## src/rtl/uart_mmio_pkg.sv

```systemverilog
// Shared definitions for the memory-mapped UART: register offsets, STATUS bit positions,
// access-size code, serializer/deserializer state encoding and the bit-period clamp.
package uart_mmio_pkg;

  localparam logic [3:0] UART_DATA   = 4'h0;
  localparam logic [3:0] UART_STATUS = 4'h4;
  localparam logic [3:0] UART_DIV    = 4'h8;

  localparam int ST_TX_FULL  = 0;
  localparam int ST_TX_EMPTY = 1;
  localparam int ST_RX_VALID = 2;
  localparam int ST_RX_OVR   = 3;
  localparam int ST_TX_BUSY  = 4;

  localparam logic [2:0] SIZE_WORD = 3'b010;

  typedef enum logic [1:0] {IDLE, START, DATA, STOP} uart_state_t;

  // A divisor below 2 would leave no room for the RX half-bit wait.
  function automatic logic [15:0] eff_div(input logic [15:0] d);
    return (d < 16'd2) ? 16'd2 : d;
  endfunction

endpackage

```

## src/rtl/uart_mmio_sync_fifo.sv

```systemverilog
// Generic synchronous FIFO, depth 2**AW; dout is the head entry, combinational, no read latency.
// Pushes while full and pops while empty are ignored without any state change.
module sync_fifo #(
  parameter int W  = 8,
  parameter int AW = 3
) (
  input  logic         clk,
  input  logic         rst,
  input  logic         push,
  input  logic         pop,
  input  logic [W-1:0] din,
  output logic [W-1:0] dout,
  output logic         full,
  output logic         empty
);

  logic [W-1:0]  mem [2**AW];
  logic [AW-1:0] wp, rp;
  logic [AW:0]   cnt;
  logic          do_push, do_pop;

  assign do_push = push & ~full;
  assign do_pop  = pop & ~empty;
  assign full    = cnt[AW];
  assign empty   = (cnt == '0);
  assign dout    = mem[rp];

  always_ff @(posedge clk or posedge rst) begin
    if (rst) begin
      wp  <= '0;
      rp  <= '0;
      cnt <= '0;
    end else begin
      if (do_push) wp <= wp + AW'(1);
      if (do_pop)  rp <= rp + AW'(1);
      case ({do_push, do_pop})
        2'b10:   cnt <= cnt + (AW+1)'(1);
        2'b01:   cnt <= cnt - (AW+1)'(1);
        default: cnt <= cnt;
      endcase
    end
  end

  always_ff @(posedge clk) begin
    if (do_push) mem[wp] <= din;
  end

endmodule

```

## src/rtl/uart_mmio.sv

```systemverilog
// Memory-mapped 8N1 UART: stores queue bytes in a TX FIFO drained by the serializer, the receiver
// fills one holding register. Loads return registered data one cycle after the access.
module uart_mmio
  import uart_mmio_pkg::*;
#(
  parameter int          FIFO_AW   = 3,
  parameter logic [15:0] DIV_RESET = 16'd104
) (
  input  logic        CLK,
  input  logic        rst,
  input  logic        sel,
  input  logic        en,
  input  logic        wr_rd,
  input  logic [2:0]  size,
  input  logic [3:0]  addr,
  input  logic [31:0] wdata,
  output logic [31:0] rdata,
  output logic        tx,
  input  logic        rx,
  output logic        irq
);

  logic        acc, st, ld, ld_data, ld_status;
  logic [15:0] div, bit_len, half_len;
  logic        fifo_full, fifo_empty, fifo_push;
  logic [7:0]  fifo_dout;
  logic        rx_valid, rx_ovr, ferr;
  logic [7:0]  rx_byte;
  logic [31:0] status;
  logic        unused_wdata;

  assign acc       = sel & en;
  assign st        = acc & wr_rd;
  assign ld        = acc & ~wr_rd;
  assign ld_data   = ld & (addr == UART_DATA);
  assign ld_status = ld & (addr == UART_STATUS);
  assign fifo_push = st & (addr == UART_DATA);
  assign bit_len   = eff_div(div) - 16'd1;
  assign half_len  = (eff_div(div) >> 1) - 16'd1;
  assign unused_wdata = ^wdata[31:16];

  // ---------------- TX serializer ----------------
  uart_state_t tx_state, tx_state_n;
  logic [15:0] tx_cnt, tx_cnt_n;
  logic [2:0]  tx_bit, tx_bit_n;
  logic [7:0]  tx_shr, tx_shr_n;
  logic        tx_pop, tx_busy;

  sync_fifo #(.W(8), .AW(FIFO_AW)) u_fifo (
    .clk(CLK), .rst(rst), .push(fifo_push), .pop(tx_pop), .din(wdata[7:0]),
    .dout(fifo_dout), .full(fifo_full), .empty(fifo_empty)
  );

  // Bit counters reload from the live divisor at each boundary, so DIV writes land on the next bit.
  always_comb begin
    tx_state_n = tx_state;
    tx_cnt_n   = tx_cnt;
    tx_bit_n   = tx_bit;
    tx_shr_n   = tx_shr;
    tx_pop     = 1'b0;
    case (tx_state)
      IDLE: if (!fifo_empty) begin
        tx_pop = 1'b1; tx_shr_n = fifo_dout; tx_cnt_n = bit_len; tx_state_n = START;
      end
      START: if (tx_cnt == '0) begin
        tx_state_n = DATA; tx_bit_n = '0; tx_cnt_n = bit_len;
      end else tx_cnt_n = tx_cnt - 16'd1;
      DATA: if (tx_cnt == '0) begin
        tx_shr_n = {1'b0, tx_shr[7:1]}; tx_bit_n = tx_bit + 3'd1; tx_cnt_n = bit_len;
        if (tx_bit == 3'd7) tx_state_n = STOP;
      end else tx_cnt_n = tx_cnt - 16'd1;
      STOP: if (tx_cnt == '0) begin
        if (!fifo_empty) begin
          tx_pop = 1'b1; tx_shr_n = fifo_dout; tx_cnt_n = bit_len; tx_state_n = START;
        end else tx_state_n = IDLE;
      end else tx_cnt_n = tx_cnt - 16'd1;
      default: tx_state_n = IDLE;
    endcase
  end

  always_ff @(posedge CLK or posedge rst) begin
    if (rst) begin
      tx_state <= IDLE; tx_cnt <= '0; tx_bit <= '0; tx_shr <= '0;
    end else begin
      tx_state <= tx_state_n; tx_cnt <= tx_cnt_n; tx_bit <= tx_bit_n; tx_shr <= tx_shr_n;
    end
  end

  assign tx_busy = (tx_state != IDLE);
  assign tx      = (tx_state == START) ? 1'b0 : (tx_state == DATA) ? tx_shr[0] : 1'b1;

  // ---------------- RX deserializer ----------------
  uart_state_t rx_state, rx_state_n;
  logic [15:0] rx_cnt, rx_cnt_n;
  logic [2:0]  rx_bit, rx_bit_n;
  logic [7:0]  rx_shr, rx_shr_n;
  logic        rx_s1, rx_s2, rx_d, rx_done, rx_ok, rx_bad;

  always_comb begin
    rx_state_n = rx_state;
    rx_cnt_n   = rx_cnt;
    rx_bit_n   = rx_bit;
    rx_shr_n   = rx_shr;
    rx_done    = 1'b0;
    case (rx_state)
      IDLE: if (rx_d & ~rx_s2) begin
        rx_state_n = START; rx_cnt_n = half_len;
      end
      START: if (rx_cnt == '0) begin
        rx_state_n = rx_s2 ? IDLE : DATA; rx_bit_n = '0; rx_cnt_n = bit_len;
      end else rx_cnt_n = rx_cnt - 16'd1;
      DATA: if (rx_cnt == '0) begin
        rx_shr_n = {rx_s2, rx_shr[7:1]}; rx_bit_n = rx_bit + 3'd1; rx_cnt_n = bit_len;
        if (rx_bit == 3'd7) rx_state_n = STOP;
      end else rx_cnt_n = rx_cnt - 16'd1;
      STOP: if (rx_cnt == '0) begin
        rx_done = 1'b1; rx_state_n = IDLE;
      end else rx_cnt_n = rx_cnt - 16'd1;
      default: rx_state_n = IDLE;
    endcase
  end

  assign rx_ok  = rx_done & rx_s2;
  assign rx_bad = rx_done & ~rx_s2;

  always_ff @(posedge CLK or posedge rst) begin
    if (rst) begin
      rx_state <= IDLE; rx_cnt <= '0; rx_bit <= '0; rx_shr <= '0;
      rx_s1 <= 1'b1; rx_s2 <= 1'b1; rx_d <= 1'b1;
    end else begin
      rx_state <= rx_state_n; rx_cnt <= rx_cnt_n; rx_bit <= rx_bit_n; rx_shr <= rx_shr_n;
      rx_s1 <= rx; rx_s2 <= rx_s1; rx_d <= rx_s2;
    end
  end

  // ---------------- Registers and load path ----------------
  always_comb begin
    status              = '0;
    status[ST_TX_FULL]  = fifo_full;
    status[ST_TX_EMPTY] = fifo_empty;
    status[ST_RX_VALID] = rx_valid;
    status[ST_RX_OVR]   = rx_ovr;
    status[ST_TX_BUSY]  = tx_busy;
  end

  // A byte landing on the same edge as a DATA load survives: the load took the old byte.
  always_ff @(posedge CLK or posedge rst) begin
    if (rst) begin
      div <= DIV_RESET; rx_valid <= 1'b0; rx_ovr <= 1'b0; ferr <= 1'b0;
      rx_byte <= '0; rdata <= '0;
    end else begin
      if (st && addr == UART_DIV && size == SIZE_WORD) div <= wdata[15:0];
      if (rx_ok) rx_byte <= rx_shr;
      if (rx_ok) rx_valid <= 1'b1;
      else if (ld_data) rx_valid <= 1'b0;
      if (rx_ok && rx_valid && !ld_data) rx_ovr <= 1'b1;
      else if (ld_status) rx_ovr <= 1'b0;
      ferr <= rx_bad | (ferr & ~ld_status);
      if (ld) begin
        case (addr)
          UART_DATA:   rdata <= rx_valid ? {24'b0, rx_byte} : 32'b0;
          UART_STATUS: rdata <= status;
          UART_DIV:    rdata <= {16'b0, div};
          default:     rdata <= 32'b0;
        endcase
      end
    end
  end

  assign irq = rx_valid | (fifo_empty & ~tx_busy);

endmodule

```

## config.mk

```make
export PLATFORM = asap7
export DESIGN_NAME = uart_mmio
export DESIGN_NICKNAME = d
export VERILOG_FILES = /design/src/rtl/uart_mmio_pkg.sv /design/src/rtl/uart_mmio_sync_fifo.sv /design/src/rtl/uart_mmio.sv
export SDC_FILE = /design/constraint.sdc
export NUM_CORES = 1
export LEC_CHECK = 0
export BUFFER_PORTS_ARGS = -buffer_cell BUFx2_ASAP7_75t_R
export CAP_MARGIN = 20
export CORE_MARGIN = 2
export CORE_UTILIZATION = 33
export CORNER = BC
export CTS_CLUSTER_DIAMETER = 5
export DETAILED_ROUTE_END_ITERATION = 6
export PLACE_DENSITY = 0.51
export SLEW_MARGIN = 20
export SYNTH_ARGS = -nofsm -noshare
export SYNTH_HDL_FRONTEND = slang
export SYNTH_SLANG_ARGS = --single-unit
export TNS_END_PERCENT = 50
```

## constraint.sdc

```tcl
# times in ps, capacitances in fF
create_clock -name CLK -period 402 [get_ports CLK]
set_clock_uncertainty 5 [all_clocks]
set_input_delay 60.3 -clock CLK [delete_from_list [all_inputs] [get_ports CLK]]
set_output_delay 60.3 -clock CLK [all_outputs]
set_load 2 [all_outputs]
```

==> flow_summary.yaml, run 1 <==
sta:
  fin_crit_sh_pct: 79.53
  finalHoldViolCount: 0
  fmax_mhz: 3128
  worstMarginPinSlew_ps: 174.8
  hold_slack_ps: 5.831
  setup_viol: 0
  timing.slew.headroom_pct: 45.38
  fin_ws_ps: 82.31
  slew_viol_final: 0
  grt_setup_unrepaired: "false"
  fin_crit_ps: 319.7
  timing.setup.tns_ps: 0
synth:
  syn_area_per_cell_um2: 0.1358
  synth_area_um2: 147.2
  synthCells: 1084
  ys_warn_count: 1
  ys_types: 42
  synth_seq_area_share_pct: 41.79
  ys_seq_elements: 177
  ys_async_sr_fraction_pct: 63.84
  synth_top_flop_cell: "DFFASRHQNx1"
layout:
  layout-drive-gt1-share_pct: 28.50
  utilization_pct: 36.72
  final_area_um2: 160.8
  n_fill_cell: 2214
  layout.nets: 1248
  final_cell_mix: "DFFASRHQNx1, TIEHIx1, NAND2x1"
  multi_input_area_um2: 73.92
  regArea_um2: 61.50
  synthToLayoutAreaGrowth_pct: 9.243
  diodes: 0
  finalNonFillerCells: 1368
routing:
  drt_pass1_iterations: 4
  drt-initial-drc-count: 301
  drt-vias-per-instance: 7.363
  drtAntennaViolNets: 0
  vias: 10070
  wl_um: 3249
  wl_per_cell_um: 2.375
  remaining_drc_errors: 0
worst_setup_path:
  cp_slowest_cell: "DFFASRHQNx1"
  required_ps: 447
  r2r_start: "tx_cnt[0]"
  reg2reg_depth: 7
  rrSetupSlack_ps: 82
  r2r-end: "tx_cnt[7]"
  cp-end-kind: "flop"
  arrival_ps: 364
  critPathMaxFanout: 15
  cp-start-kind: "flop"
  criticalPathCategory: "flop to flop"
  cpPeakStageDelay_ps: 61
  path_cells: "AND5x2, AND4x2, AO21x2, NAND2x1, OA211x2, AO21x1, OAI21x1"
worst_hold_path:
  min_path_type: "input pin to flop"
  worstHoldStart: "rx"
  holdPathStages: 3
  min_to: "rx_s1"
place:
  dp.cells: 1328
  place_area_um2: 154.2
  routabilityCongestion: 0.5521
  dp_hpwl_um: 2290
  post-place-ws_ps: 79.62
  port_buffers: 46
global_routing:
  overflow: 0
  grt_pass1_wl_um: 4968
  first_global_vias: 8842
  grt_max_degree: 48
  grt_usage_pct: 6.214
die:
  core-area_um2: 437.8
  rows: 77
  die_w_um: 25.12
  fp.dieH_um: 25.12
  start_util_pct: 33.61
  ios: 79
  die_area_um2: 630.9
clocking:
  clock_latency_ps: 72
  cts_sinks: 177
  hold_buffers: 8
  cts-root-buf: "BUFx4"
  cts_buffers: 17
  clk_pin_slew_ps: 14
  cts_buffer_depth: 2
  post-cts-setup-buffers: 0
  htreeDepth: 4
  cts_tree: "done"
  cts_resized: 0
power:
  cellLeakagePower_nw: 95.89
  power.density_nw_per_um2: 9218
  ir_drop_v: 0.003169
  finalPower_mw: 1.482
run:
  cap_violations: 0
run_status:
  outcome: "finished clean"
critical path: cells and delay by family, from the launching register on:
kind,cells,cell delay [ps]
AO/OA/AOI/OAI,4,104
flip-flops,1,61
AND/OR/NAND/NOR,3,126
sequential cells by signal, summed over array words and instances, names as in the netlist, 2 cells and up:
register,flops
rx_state,2
u_fifo.mem,64
rx_byte,8
tx_cnt,16
rx_bit,3
u_fifo.rp,3
div,16
u_fifo.cnt,4
rx_shr,8
rdata,16
tx_shr,8
rx_cnt,16
u_fifo.wp,3
tx_state,2
tx_bit,3
power by group:
part / internal (mW) / switching, mW
registers: 0.629 / 0.0624
clock network: 0.297 / 0.286
logic: 0.113 / 0.0942
total: 1.04 / 0.443
per-layer routing:
metal / track usage, % / wire length [um] / up-vias
M7: 0 / 0 / -
M6: 0 / 0 / 0
M5: 1.611 / 69 / 0
M1: - / - / 3804
M4: 1.855 / 191 / 72
M3: 12.12 / 1596 / 401
M2: 14.74 / 1392 / 5795
synthesized netlist by cell type, types with 13 or more instances:
master / instances / area share [%]
AND2x2: 42 / 2.5
AND3x1: 43 / 2.6
AND4x1: 26 / 1.8
AO21x1: 78 / 4.6
AOI21x1: 38 / 3.0
BUFx2: 81 / 4.0
DFFASRHQNx1: 113 / 29
DFFHQNx1: 64 / 13
INVx1: 103 / 3.1
NAND2x1: 109 / 6.5
NOR2x1: 53 / 3.2
OA211x2: 53 / 4.2
OA21x2: 85 / 5.9
OAI21x1: 23 / 1.8
OAI22x1: 13 / 1.3
OR3x1: 35 / 2.1
XNOR2x2: 35 / 3.8
cell type report:
type                       instances  area share (%)
clock buffer                      22           2.485
clock inverter                    10           1.233
inverter                         103           2.811
multi-input combinational        710           45.98
sequential                       177           38.25
tap                              154           2.793
tie                              129           3.510
timing repair buffer              63           2.938
cell families (layout without fill, tap and decap cells):
family | count (synthesis) | after routing | synth area share [%]
compound gates | 325 | 325 | 24.21
xor+xnor | 37 | 37 | 4.032
fa+ha+maj | 2 | 2 | 0.2774
buf+inv | 195 | 198 | 7.926
flops | 177 | 177 | 41.79
other cells | 2 | 129 | 0.05944
simple gates | 346 | 346 | 21.71
worst max path at each step:
stage | from | to | cells after the start | slack, ps
after floorplan | rst | div[3] | 1 | 36
after global placement | addr[3] | u_fifo.cnt[2] | 10 | 79
after detailed placement | addr[3] | u_fifo.cnt[2] | 10 | 80
after CTS | tx_cnt[0] | tx_cnt[7] | 7 | 84
after global routing | tx_cnt[0] | tx_cnt[7] | 7 | 74
final | tx_cnt[0] | tx_cnt[7] | 7 | 82
Power figures use the tool's default switching activity.
==> run 2: changes to the inputs <==
--- a/config.mk
+++ b/config.mk
@@ -5,6 +5,7 @@
 export SDC_FILE = /design/constraint.sdc
 export NUM_CORES = 1
 export LEC_CHECK = 0
+export ABC_AREA = 1
 export BUFFER_PORTS_ARGS = -buffer_cell BUFx2_ASAP7_75t_R
 export CAP_MARGIN = 20
 export CORE_MARGIN = 2
==> constraint.sdc (replaced) <==
# times in ps, capacitances in fF
create_clock -name CLK -period 335 [get_ports CLK]
set_clock_uncertainty 5 [all_clocks]
set_input_delay 50.25 -clock CLK [delete_from_list [all_inputs] [get_ports CLK]]
set_output_delay 50.25 -clock CLK [all_outputs]
set_load 2 [all_outputs]
==> run 2 against run 1 <==
Net effect:
- maximum frequency about the same
- global-route usage decreased by 0.095 points
- critical path type unchanged
- via count decreased by 3.0%
- combinational power increased to 3.5 times the previous value
- register-to-register slack got worse by 67 ps
==> flow_summary.yaml, run 2 <==
run_status:
  outcome: "finished clean"
global_routing:
  first_global_vias: 8909
  grt_usage_pct: 6.120
  grt_max_degree: 51
  overflow: 0
  grt_pass1_wl_um: 4917
routing:
  wl_m3_um: 1568
  remaining_drc_errors: 0
  drt_pass1_iterations: 4
  wl_um: 3165
  drtAntennaViolNets: 0
  wl_per_cell_um: 2.140
  wl_m2_um: 1356
  drt-vias-per-instance: 6.607
  vias: 9772
  drt-initial-drc-count: 171
  wl_m4_um: 169
sta:
  timing.setup.tns_ps: 0
  grt_setup_unrepaired: "false"
  fin_crit_ps: 319.9
  timing.slew.headroom_pct: 58.60
  hold_slack_ps: 3.957
  worstMarginPinSlew_ps: 132.5
  slew_viol_final: 0
  setup_viol: 0
  fin_crit_sh_pct: 95.48
  fmax_mhz: 3126
  finalHoldViolCount: 0
die:
  die_area_um2: 636.9
  die_w_um: 25.24
  core-area_um2: 445.8
  fp.dieH_um: 25.24
  rows: 78
  ios: 79
  start_util_pct: 33.39
worst_hold_path:
  worstHoldStart: "wdata[7]"
  min_path_type: "input pin to flop"
power:
  combPwrFrac_pct: 30.4
  p_int_mw: 1.546
  power.density_nw_per_um2: 14170
  p_switching_uw: 833.0
  cellLeakagePower_nw: 95.78
  finalPower_mw: 2.379
  pwr-share-clk_pct: 31.5
  switching_share_pct: 35.01
  seq_power_share_pct: 38.0
  ir_drop_v: 0.004077
clocking:
  clock_latency_ps: 69
  cts_tree: "done"
  cts_buffers: 17
  cts-root-buf: "BUFx4"
  cts_buffer_depth: 2
  htreeDepth: 4
  cts_sinks: 177
  post-cts-setup-buffers: 0
  clk_pin_slew_ps: 16
synth:
  yosysTopAreaCellShare_pct: 28.78
  synth.most_common_cell: "NOR2x1"
  synth_area_um2: 148.8
  yosys-top-cells-area: "DFFASRHQNx1, DFFHQNx1, NOR2x1"
  synth_seq_area_share_pct: 41.32
  ys_async_sr_fraction_pct: 63.84
  ys_seq_elements: 177
  synth_top_flop_cell: "DFFASRHQNx1"
  syn_area_per_cell_um2: 0.1316
  yosys-top-cells-count: "NOR2x1, INVx1, AO21x1"
  synth_area_leader_cell: "DFFASRHQNx1"
  synthCells: 1131
  ys_warn_count: 1
  ys_types: 41
place:
  dp_hpwl_um: 2381
  routabilityCongestion: 0.5543
  port_buffers: 46
layout:
  largest_register: "u_fifo.mem"
  layout-drive-gt1-share_pct: 21.24
  synthToLayoutAreaGrowth_pct: 12.84
  layout_commonest_cell: "NOR2x1"
  largest_register_ffs: 64
  layout.nets: 1357
  diodes: 0
  final_cell_mix: "NOR2x1, INVx1, AO21x1"
worst_setup_path:
  rrSetupSlack_ps: 15
  arrival_ps: 368
  criticalPathCategory: "flop to flop"
  required_ps: 383
  r2r_start: "tx_cnt[2]"
  critPathMaxFanout: 5
  cp-start-kind: "flop"
  crit_start: "tx_cnt[2]"
  cp-end-kind: "flop"
run:
  cap_violations: 0
-- run 2: cell types whose count changed after synthesis, sizes merged, moves of 15 or more --
| cell | change |
|---|---|
| NOR2 | +117 |
| AO21 | +64 |
| INV | +50 |
| OA211 | -50 |
| OA21 | -49 |
| OR3 | -35 |
| XNOR2 | -34 |
| XOR2 | +32 |
| AND4 | -25 |
| OAI21 | +20 |
| BUF | -17 |
| NAND2 | -15 |
-- run 2: metrics by stage --
stage	util, %	std cells	cell area, um2	worst slack, ps
final	37.68	1479	168.0	15.14
after global routing	37.68	1479	168.0	0.8856
after CTS	37.61	1476	167.7	12.27
after detailed placement	35.83	1423	159.7	14.91
after global placement	35.83	1423	159.7	17.43
after floorplan	-	1258	154.4	9.200
-- run 2: per-layer routing --
| metal | part of all wire [%] | vias to the layer above | global-route usage, % |
|---|---|---|---|
| M1 | - | 3869 | - |
| M2 | 43 | 5542 | 14.24 |
| M3 | 50 | 293 | 12.07 |
| M4 | 5.3 | 68 | 1.924 |
| M5 | 2.2 | 0 | 1.646 |
| M6 | 0 | 0 | 0 |
| M7 | 0 | - | 0 |
-- run 2: path summary, 6_finish.rpt --
kind | to | depth (start not counted)
setup reg to reg | u_fifo.cnt[3] | 14
hold / removal | u_fifo.mem[5][7] | 2
min in group asynchronous | rx_shr[4] | 3
setup / recovery | u_fifo.cnt[3] | 14
hold reg to reg | rx_s2 | 1
max in group asynchronous | rx_cnt[9] | 4
-- run 2: area by class of cell --
class | count | area [um2]
Clock buffer | 22 | 4.549
Clock inverter | 10 | 1.866
Fill cell | 2234 | 277.8
Inverter | 153 | 6.736
Multi-Input combinational cell | 724 | 74.64
Sequential cell | 177 | 61.50
Tap cell | 156 | 4.549
Tie cell | 129 | 5.642
Timing Repair Buffer | 108 | 8.486
-- run 2: cells by family after synthesis --
| group | synth area share [%] |
|---|---|
| other | 0.05877 |
| XOR/XNOR | 3.771 |
| buffers and inverters | 8.522 |
| AO/OA/AOI/OAI | 23.23 |
| AND/OR/NAND/NOR | 22.82 |
| flip-flops | 41.32 |
| adder cells (fa/ha/maj) | 0.2743 |
-- run 2: worst max-delay path: stages, from the launching register on --
cell and delay (ps):
DFFASRHQNx1 51, AND2x2 22, AND2x2 17, NAND2x1 15, NOR2x1 15, NOR2x1 16, NOR2x2 16, NAND2x1 20
NOR2x2 19, FAx1 19, INVx1 12, FAx1 21, AO21x1 18, OAI21x1 9, XOR2x2 24
-- run 2: power by group through the flow --
stage / clock network (mW) / logic [mW] / registers, mW
floorplan: 0 / 0.651 / 0.914
global placement: 0 / 0.720 / 0.925
detailed placement: 0 / 0.722 / 0.926
CTS: 0.763 / 0.728 / 0.906
global route: 0.788 / 0.762 / 0.913
finish: 0.750 / 0.724 / 0.905
-- run 2: timing repair --
item,CTS,global route
setup endpoints to repair,0,1
hold buffers,21,3
gates resized for setup,0,1
hold endpoints to repair,64,4
==> run 3: changes to the inputs <==
--- a/config.mk
+++ b/config.mk
@@ -8,7 +8,7 @@
 export ABC_AREA = 1
 export BUFFER_PORTS_ARGS = -buffer_cell BUFx2_ASAP7_75t_R
 export CAP_MARGIN = 20
-export CORE_MARGIN = 2
+export CORE_MARGIN = 1.2
 export CORE_UTILIZATION = 33
 export CORNER = BC
 export CTS_CLUSTER_DIAMETER = 5
@@ -17,5 +17,7 @@
 export SLEW_MARGIN = 20
 export SYNTH_ARGS = -nofsm -noshare
 export SYNTH_HDL_FRONTEND = slang
+export SYNTH_HIERARCHICAL = 1
+export SYNTH_MINIMUM_KEEP_SIZE = 0
 export SYNTH_SLANG_ARGS = --single-unit
 export TNS_END_PERCENT = 50
==> run 3 against run 2 <==
Net effect:
- combinational power rose by 6.2%
- synthesized area grew 4.3%
- setup slack worse by 3.3 ps
- sequential cell count unchanged
- critical path depth increased by 4
- sequential power is 0.4% higher
- wire length is 3.7% higher
- design area increased by 3.8%
- non-clock buffer count is 5 lower
- first-iteration DRC count is 30% higher
- global-route usage up 0.84 points
- clock-buffer cell count stayed put
- critical endpoint is now u_fifo/cnt[2]
- largest cell class unchanged
- highest routed layer unchanged
==> flow_summary.yaml, run 3 <==
clocking:
  cts_sinks: 177
  clock_latency_ps: 64
  clk_pin_slew_ps: 11
  cts_tree: "done"
  cts_resized: 0
  cts_buffers: 17
  htreeDepth: 4
  cts_buffer_depth: 2
  cts-root-buf: "BUFx8"
global_routing:
  grt_usage_pct: 6.962
  grt_pass1_wl_um: 5043
  overflow: 0
  grt_max_degree: 43
  first_global_vias: 9172
worst_setup_path:
  cp_common_cell: "NOR2x2"
  r2r-end: "u_fifo/cnt[2]"
  cp-start-kind: "flop"
  path_cells: "NAND2x2, NOR2x2, NAND2x2, NOR2x2, NAND3x2, NOR2x2, NAND2x2, INVx2, AOI21x1, NOR2x2, AND2x4, OAI21x1, NOR2x2, FAx1, INVx1, AOI21x1, NOR3x1, NOR2x1"
  reg2reg_depth: 18
  required_ps: 376
  r2r_start: "tx_cnt[1]"
  rrSetupSlack_ps: 12
  cp_slowest_cell: "DFFASRHQNx1"
  criticalPathCategory: "flop to flop"
  cpPeakStageDelay_ps: 48
  critPathMaxFanout: 3
  cp-end-kind: "flop"
  arrival_ps: 365
sta:
  timing.slew.headroom_pct: 43.83
  setup_viol: 0
  timing.setup.tns_ps: 0
  worstMarginPinSlew_ps: 179.7
  finalHoldViolCount: 0
  hold_slack_ps: 6.786
  fin_crit_sh_pct: 96.47
  fmax_mhz: 3094
  grt_setup_unrepaired: "true"
  fin_crit_ps: 323.2
  slew_viol_final: 0
layout:
  final_area_um2: 174.4
  utilization_pct: 37.84
  multi_input_area_um2: 81.36
  synthToLayoutAreaGrowth_pct: 12.26
  final_cell_mix: "NOR2x1, AO21x1, INVx1"
  layout_commonest_cell: "NOR2x1"
  largest_register_ffs: 64
  n_fill_cell: 2284
  layout-drive-gt1-share_pct: 23.46
  diodes: 0
  layout.nets: 1380
  largest_register: "u_fifo/mem"
  regArea_um2: 61.50
synth:
  synthCells: 1163
  synth_top_flop_cell: "DFFASRHQNx1"
  ys_types: 43
  ys_warn_count: 33
  synth_seq_area_share_pct: 39.59
  yosysTopAreaCellShare_pct: 27.58
  ys_seq_elements: 177
  yosys-top-cells-count: "NOR2x1, AO21x1, INVx1"
  synth_area_leader_cell: "DFFASRHQNx1"
  synth_area_um2: 155.3
  syn_area_per_cell_um2: 0.1336
  yosys-top-cells-area: "DFFASRHQNx1, DFFHQNx1, NOR2x1"
  synth.most_common_cell: "NOR2x1"
  ys_async_sr_fraction_pct: 63.84
die:
  ios: 79
  die_area_um2: 580.5
  rows: 79
  core-area_um2: 460.7
  die_w_um: 24.09
  start_util_pct: 33.71
  fp.dieH_um: 24.09
power:
  pwr-share-clk_pct: 35.1
  combPwrFrac_pct: 29.7
  ir_drop_v: 0.006668
  finalPower_mw: 2.585
  p_switching_uw: 905.5
  power.density_nw_per_um2: 14820
  p_int_mw: 1.679
  seq_power_share_pct: 35.2
  cellLeakagePower_nw: 104.0
  switching_share_pct: 35.03
place:
  place_area_um2: 165.1
  dp_hpwl_um: 2414
  routabilityCongestion: 0.5404
  port_buffers: 46
routing:
  remaining_drc_errors: 0
  wl_per_cell_um: 2.181
  drt-initial-drc-count: 223
  vias: 10130
  drt_pass1_iterations: 4
  drtAntennaViolNets: 0
  drt-vias-per-instance: 6.732
  wl_um: 3282
worst_hold_path:
  min_path_type: "input pin to flop"
  worstHoldStart: "wdata[10]"
  holdPathStages: 3
  min_to: "div[10]"
run:
  cap_violations: 0
run_status:
  outcome: "finished clean"
[run 3: changes by cell type after synthesis, sizes merged, moves of 6 or more]
cell / previous run / this run
OA22: 10 / 2
NOR2: 171 / 165
INV: 153 / 125
AOI21: 46 / 32
AOI22: 4 / 14
NAND2: 94 / 117
OAI21: 43 / 76
AO21: 143 / 162
AO221: 19 / 8
AND2: 38 / 54
[run 3: power groups by stage]
stage                     Combinational [mW]  Clock [mW]  Sequential [mW]
after floorplan                        0.700           0            0.917
after global placement                 0.767           0            0.927
after detailed placement               0.768           0            0.927
after CTS                              0.773       0.918            0.910
after global routing                   0.811       0.946            0.916
final                                  0.769       0.907            0.909
[run 3: layout make-up]
class,instances,share of cell area [%]
multi-input cells,781,46.66
inverters,125,3.194
repair buffers,103,4.724
tie cells,129,3.236
clock inverters,10,0.7860
clock buffers,22,3.487
flip-flops and latches,177,35.27
well taps,158,2.642
[run 3: worst max-delay path by stage]
stage / slack [ps] / depth (start not counted) / to / from
CTS: 1 / 18 / u_fifo/cnt[2] / tx_cnt[0]
floorplan: -33 / 17 / u_fifo/cnt[1] / tx_cnt[0]
global placement: 6 / 17 / u_fifo/cnt[1] / tx_cnt[0]
detailed placement: 2 / 18 / u_fifo/cnt[2] / tx_cnt[0]
global route: -2 / 18 / u_fifo/cnt[2] / tx_cnt[1]
finish: 12 / 18 / u_fifo/cnt[2] / tx_cnt[1]
[run 3: critical path: cells and delay by family, from the launching register on]
| family | cells | cell delay [ps] |
|---|---|---|
| simple gates | 12 | 162 |
| buf+inv | 2 | 20 |
| compound gates | 3 | 37 |
| flops | 1 | 48 |
| fa+ha+maj | 1 | 33 |
[run 3: cells by family (layout without fill, tap and decap cells)]
| kind of cell | after synthesis | in the layout | synth area share, % |
|---|---|---|---|
| other cells | 3 | 129 | 0.08448 |
| simple gates | 390 | 390 | 24.27 |
| xor+xnor | 43 | 43 | 4.440 |
| buf+inv | 202 | 260 | 7.941 |
| flops | 177 | 177 | 39.59 |
| compound gates | 347 | 347 | 23.53 |
| fa+ha+maj | 1 | 1 | 0.1314 |
[run 3: metrics by stage]
step	worst slack (ps)	cells
after floorplan	-32.62	1289
after global placement	5.817	1451
after detailed placement	2.385	1451
after CTS	0.9943	1494
after global routing	-1.682	1505
final	11.82	1505
[run 3: metal layers]
| metal | global-route usage, % | vias to the layer above | wire length [um] |
|---|---|---|---|
| M4 | 1.975 | 65 | 165 |
| M5 | 1.797 | 0 | 72 |
| M3 | 13.56 | 317 | 1608 |
| M7 | 0 | - | 0 |
| M1 | - | 3966 | - |
| M2 | 16.72 | 5783 | 1436 |
| M6 | 0 | 0 | 0 |
[run 3: timing repair]
action / 4_1_cts / 5_1_grt
endpoints found under the setup margin: 0 / 2
setup buffers: 0 / 11
endpoints found under the hold margin: 19 / 0
hold buffers: 11 / 0
